==> config.mk <==
export PLATFORM = asap7
export DESIGN_NAME = pa_ifu_icache_refill_wr
export DESIGN_NICKNAME = d
export VERILOG_FILES = /design/src/rtl/pa_ifu_icache_pkg.sv /design/src/rtl/pa_ifu_icache_refill_buf.sv /design/src/rtl/pa_ifu_icache_refill_wr.sv
export SDC_FILE = /design/constraint.sdc
export NUM_CORES = 1
export LEC_CHECK = 0
export ABC_AREA = 1
export BUFFER_PORTS_ARGS = -buffer_cell BUFx2_ASAP7_75t_R
export CORE_ASPECT_RATIO = 1.4
export CORE_MARGIN = 1.5
export CORE_UTILIZATION = 50
export CORNER = BC
export CTS_BUF_LIST = BUFx16f_ASAP7_75t_R
export CTS_CLUSTER_DIAMETER = 50
export DETAILED_ROUTE_END_ITERATION = 10
export PLACE_DENSITY = 0.75
export SLEW_MARGIN = 20
export SYNTH_ARGS = -nofsm -noshare
export SYNTH_HDL_FRONTEND = slang
export SYNTH_SLANG_ARGS = --single-unit
==> constraint.sdc <==
# times in ps, capacitances in fF
create_clock -name forever_cpuclk -period 310 [get_ports forever_cpuclk]
set_input_delay 62 -clock forever_cpuclk [delete_from_list [all_inputs] [get_ports forever_cpuclk]]
set_output_delay 62 -clock forever_cpuclk [all_outputs]
set_load 2 [all_outputs]
==> src/rtl/pa_ifu_icache_pkg.sv <==
// Shared icache refill definitions: FSM encoding, default geometry, way decode.
package pa_ifu_icache_pkg;

    localparam int LINE_WORDS_DEF = 4;
    localparam int IDX_WIDTH_DEF  = 13;

    typedef enum logic [1:0] {
        ST_IDLE  = 2'd0,
        ST_FILL  = 2'd1,
        ST_DRAIN = 2'd2,
        ST_FLUSH = 2'd3
    } refill_st_e;

    function automatic logic [1:0] way_onehot(input logic way);
        return way ? 2'b10 : 2'b01;
    endfunction

endpackage

==> src/rtl/pa_ifu_icache_refill_buf.sv <==
// Small refill beat FIFO; flush empties it in one cycle and overrides push/pop.
module pa_ifu_icache_refill_buf #(
    parameter int DEPTH = 2,
    parameter int DW    = 32
) (
    input  logic          clk,
    input  logic          rst_n,
    input  logic          flush,
    input  logic          push,
    input  logic [DW-1:0] push_data,
    input  logic          pop,
    output logic [DW-1:0] head,
    output logic          full,
    output logic          empty
);

    localparam int AW = $clog2(DEPTH);

    logic [DW-1:0] mem [DEPTH];
    logic [AW-1:0] wr_ptr, rd_ptr;
    logic [AW:0]   cnt;

    always_ff @(posedge clk or negedge rst_n) begin
        if (!rst_n) begin
            wr_ptr <= '0;
            rd_ptr <= '0;
            cnt    <= '0;
        end else if (flush) begin
            wr_ptr <= '0;
            rd_ptr <= '0;
            cnt    <= '0;
        end else begin
            if (push) wr_ptr <= wr_ptr + AW'(1);
            if (pop)  rd_ptr <= rd_ptr + AW'(1);
            cnt <= cnt + {{AW{1'b0}}, push} - {{AW{1'b0}}, pop};
        end
    end

    always_ff @(posedge clk) begin
        if (push && !flush) mem[wr_ptr] <= push_data;
    end

    assign head  = mem[rd_ptr];
    assign full  = cnt == (AW+1)'(DEPTH);
    assign empty = cnt == '0;

endmodule

==> src/rtl/pa_ifu_icache_refill_wr.sv <==
// Icache refill write controller: buffers BIU beats and arbitrates the data array port with fetch.
// Optional critical-word bypass outputs are built when ICACHE_CRIT_WORD_BYPASS_EN is defined.
module pa_ifu_icache_refill_wr
    import pa_ifu_icache_pkg::*;
#(
    parameter  int LINE_WORDS = LINE_WORDS_DEF,
    parameter  int IDX_WIDTH  = IDX_WIDTH_DEF,
    parameter  int BUF_DEPTH  = 2,
    localparam int OFS_W      = $clog2(LINE_WORDS),
    localparam int SET_W      = IDX_WIDTH - OFS_W,
    localparam int CNT_W      = OFS_W + 1
) (
    input  logic                 forever_cpuclk,
    input  logic                 cpurst_b,
    input  logic                 refill_req,
    input  logic                 refill_way,
    input  logic [SET_W-1:0]     refill_set_idx,
    input  logic [OFS_W-1:0]     refill_word_ofs,
    input  logic                 biu_ifu_rdata_vld,
    input  logic [31:0]          biu_ifu_rdata,
    input  logic                 biu_ifu_rdata_last,
    input  logic                 biu_ifu_rdata_err,
    output logic                 ifu_biu_rdata_rdy,
    input  logic                 fetch_rd_req,
    input  logic [1:0]           fetch_rd_cen,
    input  logic [IDX_WIDTH-1:0] fetch_rd_idx,
    output logic                 fetch_rd_gnt,
    output logic [1:0]           icache_data_cen,
    output logic [1:0]           icache_data_wen,
    output logic [31:0]          icache_data_din,
    output logic [IDX_WIDTH-1:0] icache_data_idx,
    output logic                 refill_busy,
    output logic                 refill_done,
    output logic                 refill_err
`ifdef ICACHE_CRIT_WORD_BYPASS_EN
   ,output logic                 refill_byp_vld,
    output logic [31:0]          refill_byp_data
`endif
);

    refill_st_e       state, state_nxt;
    logic             way_q;
    logic [SET_W-1:0] set_q;
    logic [OFS_W-1:0] ofs_wr;
    logic [CNT_W-1:0] beat_cnt, wr_cnt, beat_cnt_nxt;
    logic             flush_last_q;

    logic             buf_full, buf_empty, buf_push, buf_flush;
    logic [31:0]      buf_head;
    logic             wr_issue, beat_acc;

    assign beat_cnt_nxt = beat_cnt + CNT_W'(1);

    // Writes yield to fetch unless the buffer is full, so beats never stall behind fetch forever.
    assign wr_issue = (state == ST_FILL || state == ST_DRAIN) && !buf_empty
                      && (!fetch_rd_req || buf_full);
    assign fetch_rd_gnt      = fetch_rd_req && !wr_issue;
    assign ifu_biu_rdata_rdy = (state == ST_FILL && !buf_full) || state == ST_FLUSH;
    assign beat_acc          = biu_ifu_rdata_vld && ifu_biu_rdata_rdy;
    assign buf_push          = state == ST_FILL && beat_acc && !biu_ifu_rdata_err;
    assign buf_flush         = state == ST_FLUSH;
    assign refill_busy       = state != ST_IDLE;

    pa_ifu_icache_refill_buf #(
        .DEPTH (BUF_DEPTH),
        .DW    (32)
    ) u_buf (
        .clk       (forever_cpuclk),
        .rst_n     (cpurst_b),
        .flush     (buf_flush),
        .push      (buf_push),
        .push_data (biu_ifu_rdata),
        .pop       (wr_issue),
        .head      (buf_head),
        .full      (buf_full),
        .empty     (buf_empty)
    );

    always_comb begin
        state_nxt   = state;
        refill_done = 1'b0;
        refill_err  = 1'b0;
        case (state)
            ST_IDLE: if (refill_req) state_nxt = ST_FILL;
            ST_FILL: begin
                if (beat_acc) begin
                    if (biu_ifu_rdata_err)
                        state_nxt = ST_FLUSH;
                    else if (biu_ifu_rdata_last && beat_cnt_nxt == CNT_W'(LINE_WORDS))
                        state_nxt = ST_DRAIN;
                    else if (biu_ifu_rdata_last || beat_cnt_nxt == CNT_W'(LINE_WORDS))
                        state_nxt = ST_FLUSH;
                end
            end
            ST_DRAIN: begin
                if (buf_empty && wr_cnt == CNT_W'(LINE_WORDS)) begin
                    refill_done = 1'b1;
                    state_nxt   = ST_IDLE;
                end
            end
            ST_FLUSH: begin
                if (flush_last_q || (beat_acc && biu_ifu_rdata_last)) begin
                    refill_err = 1'b1;
                    state_nxt  = ST_IDLE;
                end
            end
            default: state_nxt = ST_IDLE;
        endcase
    end

    always_ff @(posedge forever_cpuclk or negedge cpurst_b) begin
        if (!cpurst_b) state <= ST_IDLE;
        else           state <= state_nxt;
    end

    always_ff @(posedge forever_cpuclk or negedge cpurst_b) begin
        if (!cpurst_b) begin
            way_q        <= 1'b0;
            set_q        <= '0;
            ofs_wr       <= '0;
            beat_cnt     <= '0;
            wr_cnt       <= '0;
            flush_last_q <= 1'b0;
        end else if (state == ST_IDLE && refill_req) begin
            way_q        <= refill_way;
            set_q        <= refill_set_idx;
            ofs_wr       <= refill_word_ofs;
            beat_cnt     <= '0;
            wr_cnt       <= '0;
            flush_last_q <= 1'b0;
        end else begin
            if (buf_push) beat_cnt <= beat_cnt_nxt;
            if (wr_issue) begin
                ofs_wr <= ofs_wr + OFS_W'(1);
                wr_cnt <= wr_cnt + CNT_W'(1);
            end
            // Remember whether the aborting beat already closed the burst.
            if (state == ST_FILL && state_nxt == ST_FLUSH)
                flush_last_q <= biu_ifu_rdata_last;
        end
    end

    always_comb begin
        icache_data_cen = 2'b00;
        icache_data_wen = 2'b00;
        icache_data_din = '0;
        icache_data_idx = '0;
        if (wr_issue) begin
            icache_data_cen = way_onehot(way_q);
            icache_data_wen = way_onehot(way_q);
            icache_data_din = buf_head;
            icache_data_idx = {set_q, ofs_wr};
        end else if (fetch_rd_gnt) begin
            icache_data_cen = fetch_rd_cen;
            icache_data_idx = fetch_rd_idx;
        end
    end

`ifdef ICACHE_CRIT_WORD_BYPASS_EN
    assign refill_byp_vld  = state == ST_FILL && beat_acc && !biu_ifu_rdata_err
                             && beat_cnt == '0;
    assign refill_byp_data = biu_ifu_rdata;
`endif

endmodule

=== Word level (Yosys, flattened, before mapping) ===
Memory sizes are Yosys's and may differ from the RTL's.
Index checks and enable logic that the tools add are counted.

* Flip-flop bits (word level): 27
* Bits in latches: 0
* Memory bits (writable): 64
* ROM bits: 0
* Input port bits: 68
* Output and inout bits: 54
* Memories: 1

{| class="wikitable"
|+ Memory list
! name !! words !! bits a word !! rd ports !! clocked after Yosys merged registers in !! wr ports !! RTL line !! RTL
|-
| u_buf.mem || 2 || 32 || 1 || 0 || 1 || pa_ifu_icache_refill_buf.sv:19 || <nowiki>logic [DW-1:0] mem [DEPTH];</nowiki>
|}

* Add/subtract/negate cells: 7
* Multipliers: 0
* Div/mod/pow operators: 0
* $lt $le $gt $ge: 0
* Eq/ne operators: 7
* Shifts and indexed selects: 0
* Multiplexer cells: 34
* Bitwise gates (word level): 0
* Reductions and logical operators: 32

{| class="wikitable"
|+ Operators by type and width
! cell !! number
|-
| 32-bit two-way mux || 1
|-
| 2-bit two-way mux || 14
|-
| 13-bit two-way mux || 2
|-
| 1-bit logical AND || 13
|-
| 1-bit two-way mux || 12
|-
| 3-bit two-way mux || 4
|-
| 2-bit nonzero test || 6
|-
| 2-bit == test (second input constant) || 4
|-
| 2-bit case mux with 4 select lines || 1
|-
| 3-bit by 1-bit adder with 3-bit output (second input constant) || 2
|-
| 3-bit == test (second input constant) || 2
|-
| 1-bit logical NOT || 6
|-
| 1-bit logical OR || 5
|-
| 2-bit logical NOT || 2
|-
| 1-bit adder (second input constant) || 2
|-
| 2-bit by 1-bit adder with 2-bit output || 1
|-
| 2-bit by 1-bit adder with 2-bit output (second input constant) || 1
|-
| 2-bit by 1-bit == test with 1-bit output (second input constant) || 1
|-
| 2-bit by 1-bit subtractor with 2-bit output || 1
|}

=== Longest topological paths before layout ===
Gate-level depths: netlist (run 1).

* Depth after elaboration: 13
* Gate-level depth with buffers: 9
* Depth with buffers taken out: 8

=== By module ===
A second synthesis (run 1) with hierarchy kept.

* Cells, all modules: 530
* Area total of the unflattened synthesis: 68.351 µm²

{| class="wikitable"
|+ By module, submodules not included
! module !! instances !! cells each !! area an instance (µm²)
|-
| pa_ifu_icache_refill_buf || 1 || 338 || 44.032
|-
| pa_ifu_icache_refill_wr || 1 || 192 || 24.319
|}

=== Worst setup path before layout (run 1) ===
No wires, ideal clock.

* Path type: register to output
* From: register state[1]
* To: output port icache_data_idx[10]
* Arrival time: 180.6 ps
* Slack: 67.4 ps
* Stages on the path, launching flop included: 8
* Buffers on the path: 1
* Cell sequence: DFFASRHQNx1 > NOR2x2 > INVx2 > AND2x4 > NAND2x2 > AND2x4 > BUFx3 > AO32x1

* Cells in the longest elaborated chain, start to end: 8
* Elaborated cells between the ends (all ways): 9

{| class="wikitable"
|+ Ends and longest elaborated chain
! what !! RTL line !! RTL
|-
| from (decl) || pa_ifu_icache_refill_wr.sv:41 || <nowiki>refill_st_e state, state_nxt;</nowiki>
|-
| from (signal assigned) || pa_ifu_icache_refill_wr.sv:113 || <nowiki>else state <= state_nxt;</nowiki>
|-
| 2-bit by 1-bit == test with 1-bit output / 2-bit == test (equally long branches) || pa_ifu_icache_refill_wr.sv:55 || <nowiki>assign wr_issue = (state == ST_FILL || state == ST_DRAIN) && !buf_empty</nowiki>
|-
| 1-bit logical OR (*) || pa_ifu_icache_refill_wr.sv:55 ||
|-
| 1-bit logical AND (*) || pa_ifu_icache_refill_wr.sv:55 ||
|-
| 1-bit logical AND (*) || pa_ifu_icache_refill_wr.sv:56 || <nowiki>&& (!fetch_rd_req || buf_full);</nowiki>
|-
| 1-bit logical NOT (*) || pa_ifu_icache_refill_wr.sv:57 || <nowiki>assign fetch_rd_gnt = fetch_rd_req && !wr_issue;</nowiki>
|-
| 1-bit logical AND (*) || pa_ifu_icache_refill_wr.sv:57 ||
|-
| net fetch_rd_gnt || pa_ifu_icache_refill_wr.sv:27 || <nowiki>output logic fetch_rd_gnt,</nowiki>
|-
| 13-bit two-way mux (*) || pa_ifu_icache_refill_wr.sv:153 || <nowiki>end else if (fetch_rd_gnt) begin</nowiki>
|-
| 13-bit two-way mux (*) || pa_ifu_icache_refill_wr.sv:148 || <nowiki>if (wr_issue) begin</nowiki>
|-
| to (decl) || pa_ifu_icache_refill_wr.sv:31 || <nowiki>output logic [IDX_WIDTH-1:0] icache_data_idx,</nowiki>
|}

The timed path passes the listed nets; every way through them passes the cells marked *.

=== Worst setup path in the final report (run 1) ===
* From: register state[1]
* To: output port icache_data_din[1]

* Cells in the longest elaborated chain, start to end: 5
* Elaborated cells between the ends (all ways): 6

{| class="wikitable"
|+ Ends and longest elaborated chain
! what !! RTL line !! RTL
|-
| 2-bit by 1-bit == test with 1-bit output / 2-bit == test (equally long branches) || pa_ifu_icache_refill_wr.sv:55 ||
|-
| 1-bit logical OR (*) || pa_ifu_icache_refill_wr.sv:55 ||
|-
| 1-bit logical AND (*) || pa_ifu_icache_refill_wr.sv:55 ||
|-
| 1-bit logical AND (*) || pa_ifu_icache_refill_wr.sv:56 ||
|-
| 32-bit two-way mux (*) || pa_ifu_icache_refill_wr.sv:148 ||
|-
| to (decl) || pa_ifu_icache_refill_wr.sv:30 || <nowiki>output logic [31:0] icache_data_din,</nowiki>
|}

Mark *: on every way between the ends. The rest lies on a longest branch, timed or not.

==> metrics.txt, run 1 <==
fmax 3361 MHz; CP Launch Type register; Reg2Reg Capture Point u_buf.mem[0][1]$_DFFE_PP_; syn_area_per_cell about 0.13 sq um; Slew HR 0.6710; synth top area cells DFFHQNx1 (29%), NOR2x1 (20%), DFFASRHQNx1 (16%); drt pass-1 iters 2; Total Die Area 209.1 sq um; Yosys top cell by area DFFHQNx1; share of layout cells above drive strength 1 0.3245; pre-CTS setup slack 34.63 ps; most frequent cells in the layout NOR2x1 (148), BUFx2 (121), AO21x1 (85); Die Span X approximately 13 um; Max-cap violations 0; leakage power figure 0.04521 uW; number of buffers created by CTS 9; clock-pin slew on the worst setup and hold paths between 9 and 10 ps; Initial Util 0.5135; number of setup violations in the final report 0; status complete, no violations; Row Count about 50; crit path capture type primary output; Clock Latency Late Sink ~38 ps; TritonCTS clock tree done; CTS max path bufs 2; synthesized area around 65 sq um; final-report hold violation count 0; post-synth top area share 0.2858; reg-to-reg startpoint state[0]$_DFF_PN0_; synthesis-stage register bit count 91; Vias/cell 6.348; power density cells 32540 mW/mm^2; Hold Worst Slack approximately 34 ps; GPL Wtd Cong ~0.55; layout net count 707; Core Region 127.2 sq um; Fin Setup TNS 0 ps; predominant post-synthesis flop cell DFFHQNx1; vias in the first global route 4508; Mapped Cells 494; VDD IR max between 9 and 10 mV; Yosys warnings 1; Hold Path Class input pin to asynchronous set/reset pin; Routed WL around 1.3 mm; cts hold-fix bufs 0; ANT cells 0; Avg WL per Cell 1.795 um; final worst slack around 12 ps; I/O pins 122; gr usage total 0.07775; first-pass GRT wire length around 2.1 mm; area grow syn2layout 22.62%; Slew @ Worst Pin 105.3 ps; Iter 0 DRT Violations 103; Post-synth ARST share 0.2967; Max Slew Vio Count 0; FF-to-FF setup slack 71 ps; Setup Skew 3.232 ps; worst reg2reg path depth 8; RSZ-0062 raised after global routing false; CP Class register to primary output; Final Cycle Share 0.9597; dpl hpwl ~980 um; Sinks on Clock Net 91; Worst EP arrival 236 ps; # port buffers 121; Antenna Nets Post-Route 0; Overflow after GRT 0; CTS root buf BUFx16f; DR vias 4710; Critical Path RT about 250 ps; commonest non-fill, non-tap cell in the layout NOR2x1; Chip Height around 17 um; Yosys cell types 29; H-tree depth 3; largest net degree at the start of global routing 38; fill count 729; Seq/Total Area, Yosys 0.4425; post-route minimum period 297.5 ps; Worst Path Max Fanout 37; DRC 0
==> how the worst max path moves through the flow <==
stage	depth (start not counted)	slack [ps]	from	end
after global placement	8	37	state[0]$_DFF_PN0_	icache_data_din[4]
after CTS	8	0.05	u_buf.cnt[1]$_DFF_PN0_	icache_data_din[1]
final	8	12	state[1]$_DFF_PN0_	icache_data_din[1]
after detailed placement	7	35	u_buf.cnt[0]$_DFF_PN0_	icache_data_din[1]
after floorplan	7	67	state[1]$_DFF_PN0_	icache_data_idx[10]
after global routing	8	4	state[1]$_DFF_PN0_	icache_data_din[1]
==> layout make-up <==
type	instances	area, sq um	share of cell area
clock buffer	9	2.887	0.03605
clock inverter	7	0.3791	0.004734
inverter	34	1.531	0.01912
multi-input combinational	337	31.65	0.3953
sequential	91	28.90	0.3609
tap	98	2.858	0.03569
tie	27	1.181	0.01475
timing repair buffer	139	10.69	0.1335
==> Yosys cell counts, types with 6 or more instances <==
master	instances
OA21x2	35
BUFx6f	6
AO32x1	13
AND2x2	6
NAND2x1	12
DFFASRHQNx1	27
BUFx3	7
BUFx2	16
AND3x1	7
DFFHQNx1	64
INVx1	31
AOI21x1	6
NOR2x1	148
AO21x1	85
OAI21x1	7
==> power breakdown <==
| group | total (uW) | leakage, uW | switching, uW | internal, uW |
|---|---|---|---|---|
| logic | 1120 | 0.0293 | 556 | 567 |
| clock network | 443 | 0.00313 | 174 | 269 |
| registers | 1040 | 0.0128 | 201 | 838 |
| total | 2610 | 0.0452 | 931 | 1670 |
==> cell families (layout without fill, tap and decap cells) <==
kind of cell / count (synthesis) / count (layout) / share of synthesized area
compound gates: 148 / 148 / 0.2190
xor+xnor: 2 / 2 / 0.004912
buf+inv: 65 / 189 / 0.07211
flops: 91 / 91 / 0.4425
other cells: 1 / 27 / 0.0006698
simple gates: 187 / 187 / 0.2608
==> per-stage QoR <==
step / power, uW / instances / utilization / area, sq um
finish: 2606 / 742 / 0.6297 / 80.07
global placement: 2126 / 717 / 0.5978 / 76.02
detailed placement: 2142 / 717 / 0.5978 / 76.02
global route: 2692 / 742 / 0.6297 / 80.07
CTS: 2601 / 737 / 0.6262 / 79.64
floorplan: 1974 / 520 / - / 66.44
==> sequential cells by signal, indices dropped and copies added (netlist names) <==
name,cells
u_buf.wr_ptr,1
u_buf.mem,64
state,2
ofs_wr,2
way_q,1
wr_cnt,3
u_buf.rd_ptr,1
beat_cnt,3
set_q,11
u_buf.cnt,2
flush_last_q,1
==> what timing repair did <==
item | 4_1_cts | 5_1_grt
cloned | 0 | 0
setup endpoints to repair | 32 | 32
pin swaps | 0 | 1
setup buffers | 4 | 5
gates resized for setup | 0 | 0
==> worst max-delay path, stage by stage (launching register included) <==
cell	delay, ps
DFFASRHQNx1	53
BUFx3	22
NAND2x1	12
AND2x4	23
NAND2x2	12
INVx2	8
BUFx6f	23
OA21x2	21
BUFx2	15
==> layer usage <==
layer	GRT usage	up-vias	part of all wire	routed length, um
M1	-	1873	-	-
M2	0.1684	2498	0.38	500
M3	0.1554	289	0.48	633
M4	0.02959	50	0.10	136
M5	0.02589	0	0.046	61
M6	0	0	0	0
M7	0	-	0	0
Power figures use the tool's default switching activity.
==> run 2: changes to the inputs <==
- CORE_ASPECT_RATIO: 1.4 -> 0.8
==> run 2 against run 1 <==
  * Total power up 0.13%
  * Register-to-register slack about the same
  * Worst hold slack better by 1.4 ps
  * Final area down 0.76%
  * Clock skew up 0.55 ps
  * Sequential share of layout area up 0.28 points
  * Global-route usage down 0.094 points
  * Maximum frequency down 0.52%
  * Non-clock buffer count unchanged
  * Critical path type unchanged
==> metrics.txt, run 2 (synthesized netlist as in run 1, its figures left out) <==
status complete, no violations; CTS max path bufs 2; Initial Util 0.5129; CP Class register to primary output; Final Cycle Share 0.9648; routed length on M2 474 um; Fin Setup TNS 0 ps; vias in the first global route approximately 4500; leakage power figure 0.04529 uW; Vias/cell 6.481; drt pass-1 iters 3; most frequent cells in the layout NOR2x1 (148), BUFx2 (121), AO21x1 (85); commonest non-fill, non-tap cell in the layout NOR2x1; M3 wire len 589 um; fmax approximately 3300 MHz; final-report hold violation count 0; Max-cap violations 0; power density cells between 30000 and 40000 mW/mm^2; VDD IR max 8.137 mV; share of layout cells above drive strength 1 0.3292; sw frac 0.3573; Total Die Area 208.6 sq um; Critical Path Max Stage Delay 54 ps; Max Slew Vio Count 0; H-tree depth 3; Slew @ Worst Pin 102.0 ps; Iter 0 DRT Violations about 160; Largest Register u_buf.mem; dpl hpwl slightly below 1 mm; CP most frequent cell INVx2; # port buffers 121; Sinks on Clock Net 91; Antenna Nets Post-Route 0; Worst EP arrival 237 ps; Core Region roughly 130 sq um; CTS root buf BUFx16f; sequential share of power 0.399; Slew HR 0.6811; Worst Path Max Fanout 21; crit path capture type primary output; largest net degree at the start of global routing 34; total power ~2600 uW; layout net count roughly 700; Routed WL 1.309 mm; number of setup violations in the final report 0; final worst slack roughly 11 ps; Setup Skew 3.782 ps; Int Pwr around 1700 uW; pre-CTS setup slack ~38 ps; largest registers u_buf.mem x64, set_q x11; post-route minimum period around 300 ps; Gate power share 0.428; Clock Latency Late Sink 38 ps; Hold Worst Slack 35.81 ps; Hold Path Class input pin to asynchronous set/reset pin; DRC 0; ANT cells 0; Die Span X 15.78 um; Clk pwr share 0.174; I/O pins 122; max reg flops 64; Final Util 0.6241; DR vias about 4700; Row Count 37; clock-pin slew on the worst setup and hold paths 9 ps; routed wl M4 141 um; CP max stage cell DFFASRHQNx1; worst-path cell chain NOR2x2 > INVx2 > AND2x4 > NAND2x2 > INVx2 > BUFx3 > OA21x2 > BUFx2; Chip Height 13.22 um; cts hold-fix bufs 0; RSZ-0062 raised after global routing false; first-pass GRT wire length 2.095 mm; GPL Wtd Cong 0.5493; number of buffers created by CTS 9; TritonCTS clock tree done; gr usage total 0.07681; Switch Pwr 932.3 uW; Overflow after GRT 0; Critical Path RT around 250 ps; Avg WL per Cell between 1.5 and 2 um; area grow syn2layout 21.68%; CP Launch Type register
run 2: cell count changes in the layout (fill, tap and decap cells not counted):
cell,delta
INVx1,-3
INVx2,+2
INVx5,+1
run 2: layout make-up:
| type | instances | area (sq um) |
|---|---|---|
| Fill cell | 691 | 47.85 |
| Timing Repair Buffer | 139 | 10.69 |
| Clock buffer | 9 | 2.887 |
| Inverter | 34 | 1.531 |
| Multi-Input combinational cell | 337 | 31.65 |
| Sequential cell | 91 | 28.90 |
| Clock inverter | 7 | 0.4666 |
| Tie cell | 27 | 1.181 |
| Tap cell | 74 | 2.158 |
run 2: what timing repair did:
item	in CTS	in global routing
setup buffers	2	5
pin swaps	0	1
endpoints found under the setup margin	28	33
gates resized for setup	0	0
run 2: final timing paths:
kind                                           start                        end  slack, ps  cells past startpoint
max                               state[1]$_DFF_PN0_        icache_data_din[11]         11                      8
min                                         cpurst_b         state[1]$_DFF_PN0_         36                      1
max reg2reg                   u_buf.cnt[0]$_DFF_PN0_  u_buf.mem[0][9]$_DFFE_PP_         72                      7
min reg2reg                  beat_cnt[2]$_DFFE_PN0P_    beat_cnt[2]$_DFFE_PN0P_         50                      3
max in group asynchronous                   cpurst_b       set_q[8]$_DFFE_PN0P_        248                      1
min in group forever_cpuclk       refill_word_ofs[1]      ofs_wr[1]$_DFFE_PN0P_         37                      3
run 2: critical path: cells and delay by family, from the launching register on:
family                 cells  cell delay, ps
AO/OA/AOI/OAI              1              21
buffers and inverters      4              65
flip-flops                 1              54
AND/OR/NAND/NOR            3              52
run 2: layer usage:
layer  vias to the layer above  track usage  part of all wire
M1                        1873            -                 -
M4                          91      0.03688              0.11
M3                         269       0.1394              0.45
M5                           0      0.04118             0.079
M2                        2420       0.1638              0.36
M6                           0            0                 0
M7                           -            0                 0
run 2: metrics by stage:
step	std cells	cell area, sq um
5_1_grt	718	79.46
3_5_place_dp	695	75.50
2_1_floorplan	520	66.44
4_1_cts	713	79.02
6_report	718	79.46
3_3_place_gp	695	75.50
run 2: power by group through the flow:
stage	clock (uW)	sequential [uW]	combinational [uW]
after floorplan	0	1030	946
after global placement	0	1050	1080
after detailed placement	0	1050	1090
after CTS	458	1040	1100
after global routing	472	1050	1170
final	453	1040	1120
==> run 3: changes to the inputs <==
- REMOVE_ABC_BUFFERS: not set -> 1
==> run 3 against run 2 <==
  * Sequential power about the same
  * Global-route usage about the same
  * Setup slack got worse by 2.9 ps
  * Sequential cell count unchanged
  * Utilization down 0.40 points
  * Wire length increased by 0.46%
  * Largest cell class unchanged
  * Critical endpoint is now icache_data_idx[3]
  * Clock skew fell by 1.3 ps
==> metrics.txt, run 3 (synthesized netlist as in run 1, its figures left out) <==
drt pass-1 iters 4; DR vias roughly 4600; leakage power figure 0.04467 uW; reg-to-reg startpoint state[0]$_DFF_PN0_; number of setup violations in the final report 0; ANT cells 0; Final Cycle Share 0.9741; Largest Register u_buf.mem; DRC 0; cts hold-fix bufs 0; TritonCTS clock tree done; Max Slew Vio Count 0; GPL Wtd Cong 0.5482; Vias/cell between 6 and 7; crit path capture type primary output; number of buffers created by CTS 9; CP max stage cell DFFASRHQNx1; CTS max path bufs 2; Avg WL per Cell approximately 1.8 um; status complete, no violations; largest registers u_buf.mem x64, set_q x11; Iter 0 DRT Violations between 100 and 150; worst hold start refill_set_idx[4]; Routed WL 1.315 mm; VDD IR max 9.237 mV; most frequent cells in the layout NOR2x1 (148), BUFx2 (121), AO21x1 (85); fin area 78.95 sq um; dpl hpwl about 970 um; clock-pin slew on the worst setup and hold paths about 9.7 ps; H-tree depth 3; vias in the first global route between 4000 and 5000; # port buffers 121; Max-cap violations 0; Chip Height ~13 um; Core Region 127.3 sq um; commonest non-fill, non-tap cell in the layout NOR2x1; CP Class register to primary output; Overflow after GRT 0; Critical Path RT approximately 250 ps; I/O pins 122; Slew @ Worst Pin 96.31 ps; total power 2596 uW; RSZ-0062 raised after global routing false; crit path from state[0]$_DFF_PN0_; Clock Latency Late Sink around 37 ps; gr usage total 0.07657; Final Util 0.6201; Slew HR 0.6990; CP Launch Type register; first-pass GRT wire length 2.074 mm; fmax 3312 MHz; post-route minimum period 302.0 ps; Die Span X 15.78 um; dpl cell area around 75 sq um; Row Count 37; Setup Skew roughly 2.5 ps; Total Die Area 208.6 sq um; Hold Path Class input pin to register; area grow syn2layout 20.90%; share of layout cells above drive strength 1 0.3224; max reg flops 64; Critical Path Max Stage Delay 54 ps; layout net count about 700; Initial Util 0.5129; Fin Setup TNS 0 ps; final-report hold violation count 0; Worst EP arrival 240 ps; Worst Path Max Fanout 16; Antenna Nets Post-Route 0; worst-path cell chain BUFx3 > NAND2x1 > AND2x4 > NAND2x2 > AND2x4 > AO32x1 > BUFx2; CTS root buf BUFx16f; largest net degree at the start of global routing 36; CP most frequent cell AND2x4; Sinks on Clock Net 91; power density cells 32880 mW/mm^2; Hold Worst Slack 37.10 ps
[run 3: cell types whose count changed in the layout (fill, tap and decap cells not counted)]
cell    before  now
INVx2        8    3
INVx3        1    5
INVx1       31   32
BUFx3       13   10
BUFx6f       5    3
[run 3: through the flow]
step,worst slack (ps),instances
final,8.023,713
after CTS,4.920,711
after global placement,28.44,695
after global routing,0.1169,713
after detailed placement,26.38,695
after floorplan,-85.83,489
[run 3: area by class of cell]
class | count | area (sq um)
clock buffers | 9 | 2.887
clock inverters | 7 | 0.4666
fillers | 704 | 48.36
inverters | 34 | 1.575
multi-input cells | 337 | 31.65
flip-flops and latches | 91 | 28.90
well taps | 74 | 2.158
tie cells | 27 | 1.181
repair buffers | 134 | 10.13
[run 3: worst max-delay path, delay by kind of cell (launching register included)]
family,cells,cell delay (ps)
flip-flops,1,54
AND/OR/NAND/NOR,4,79
buffers and inverters,2,40
AO/OA/AOI/OAI,1,25
[run 3: where the power goes]
part	leakage [uW]	internal, uW	switching (uW)
clock	0.00323	273	181
combinational	0.0287	551	548
sequential	0.0128	838	205
[run 3: worst paths after layout]
kind | to | slack, ps | cells past startpoint
worst max-delay path | icache_data_idx[3] | 8 | 7
worst max register to register | u_buf.mem[1][26]$_DFFE_PP_ | 68 | 8
min in group asynchronous | set_q[3]$_DFFE_PN0P_ | 39 | 1
worst min register to register | beat_cnt[1]$_DFFE_PN0P_ | 50 | 1
max in group asynchronous | set_q[8]$_DFFE_PN0P_ | 253 | 1
worst min-delay path | set_q[4]$_DFFE_PN0P_ | 37 | 2
[run 3: repair_timing]
item,CTS,global route
gates resized for setup,2,1
hold endpoints to repair,0,0
setup buffers,0,2
pin swaps,0,2
setup endpoints to repair,32,45
[run 3: per-layer routing]
layer / routed length (um) / vias up / GRT usage
M7: 0 / - / 0
M6: 0 / 0 / 0
M5: 106 / 0 / 0.04292
M4: 107 / 97 / 0.02832
M3: 621 / 251 / 0.1482
M2: 480 / 2355 / 0.1583
M1: - / 1863 / -
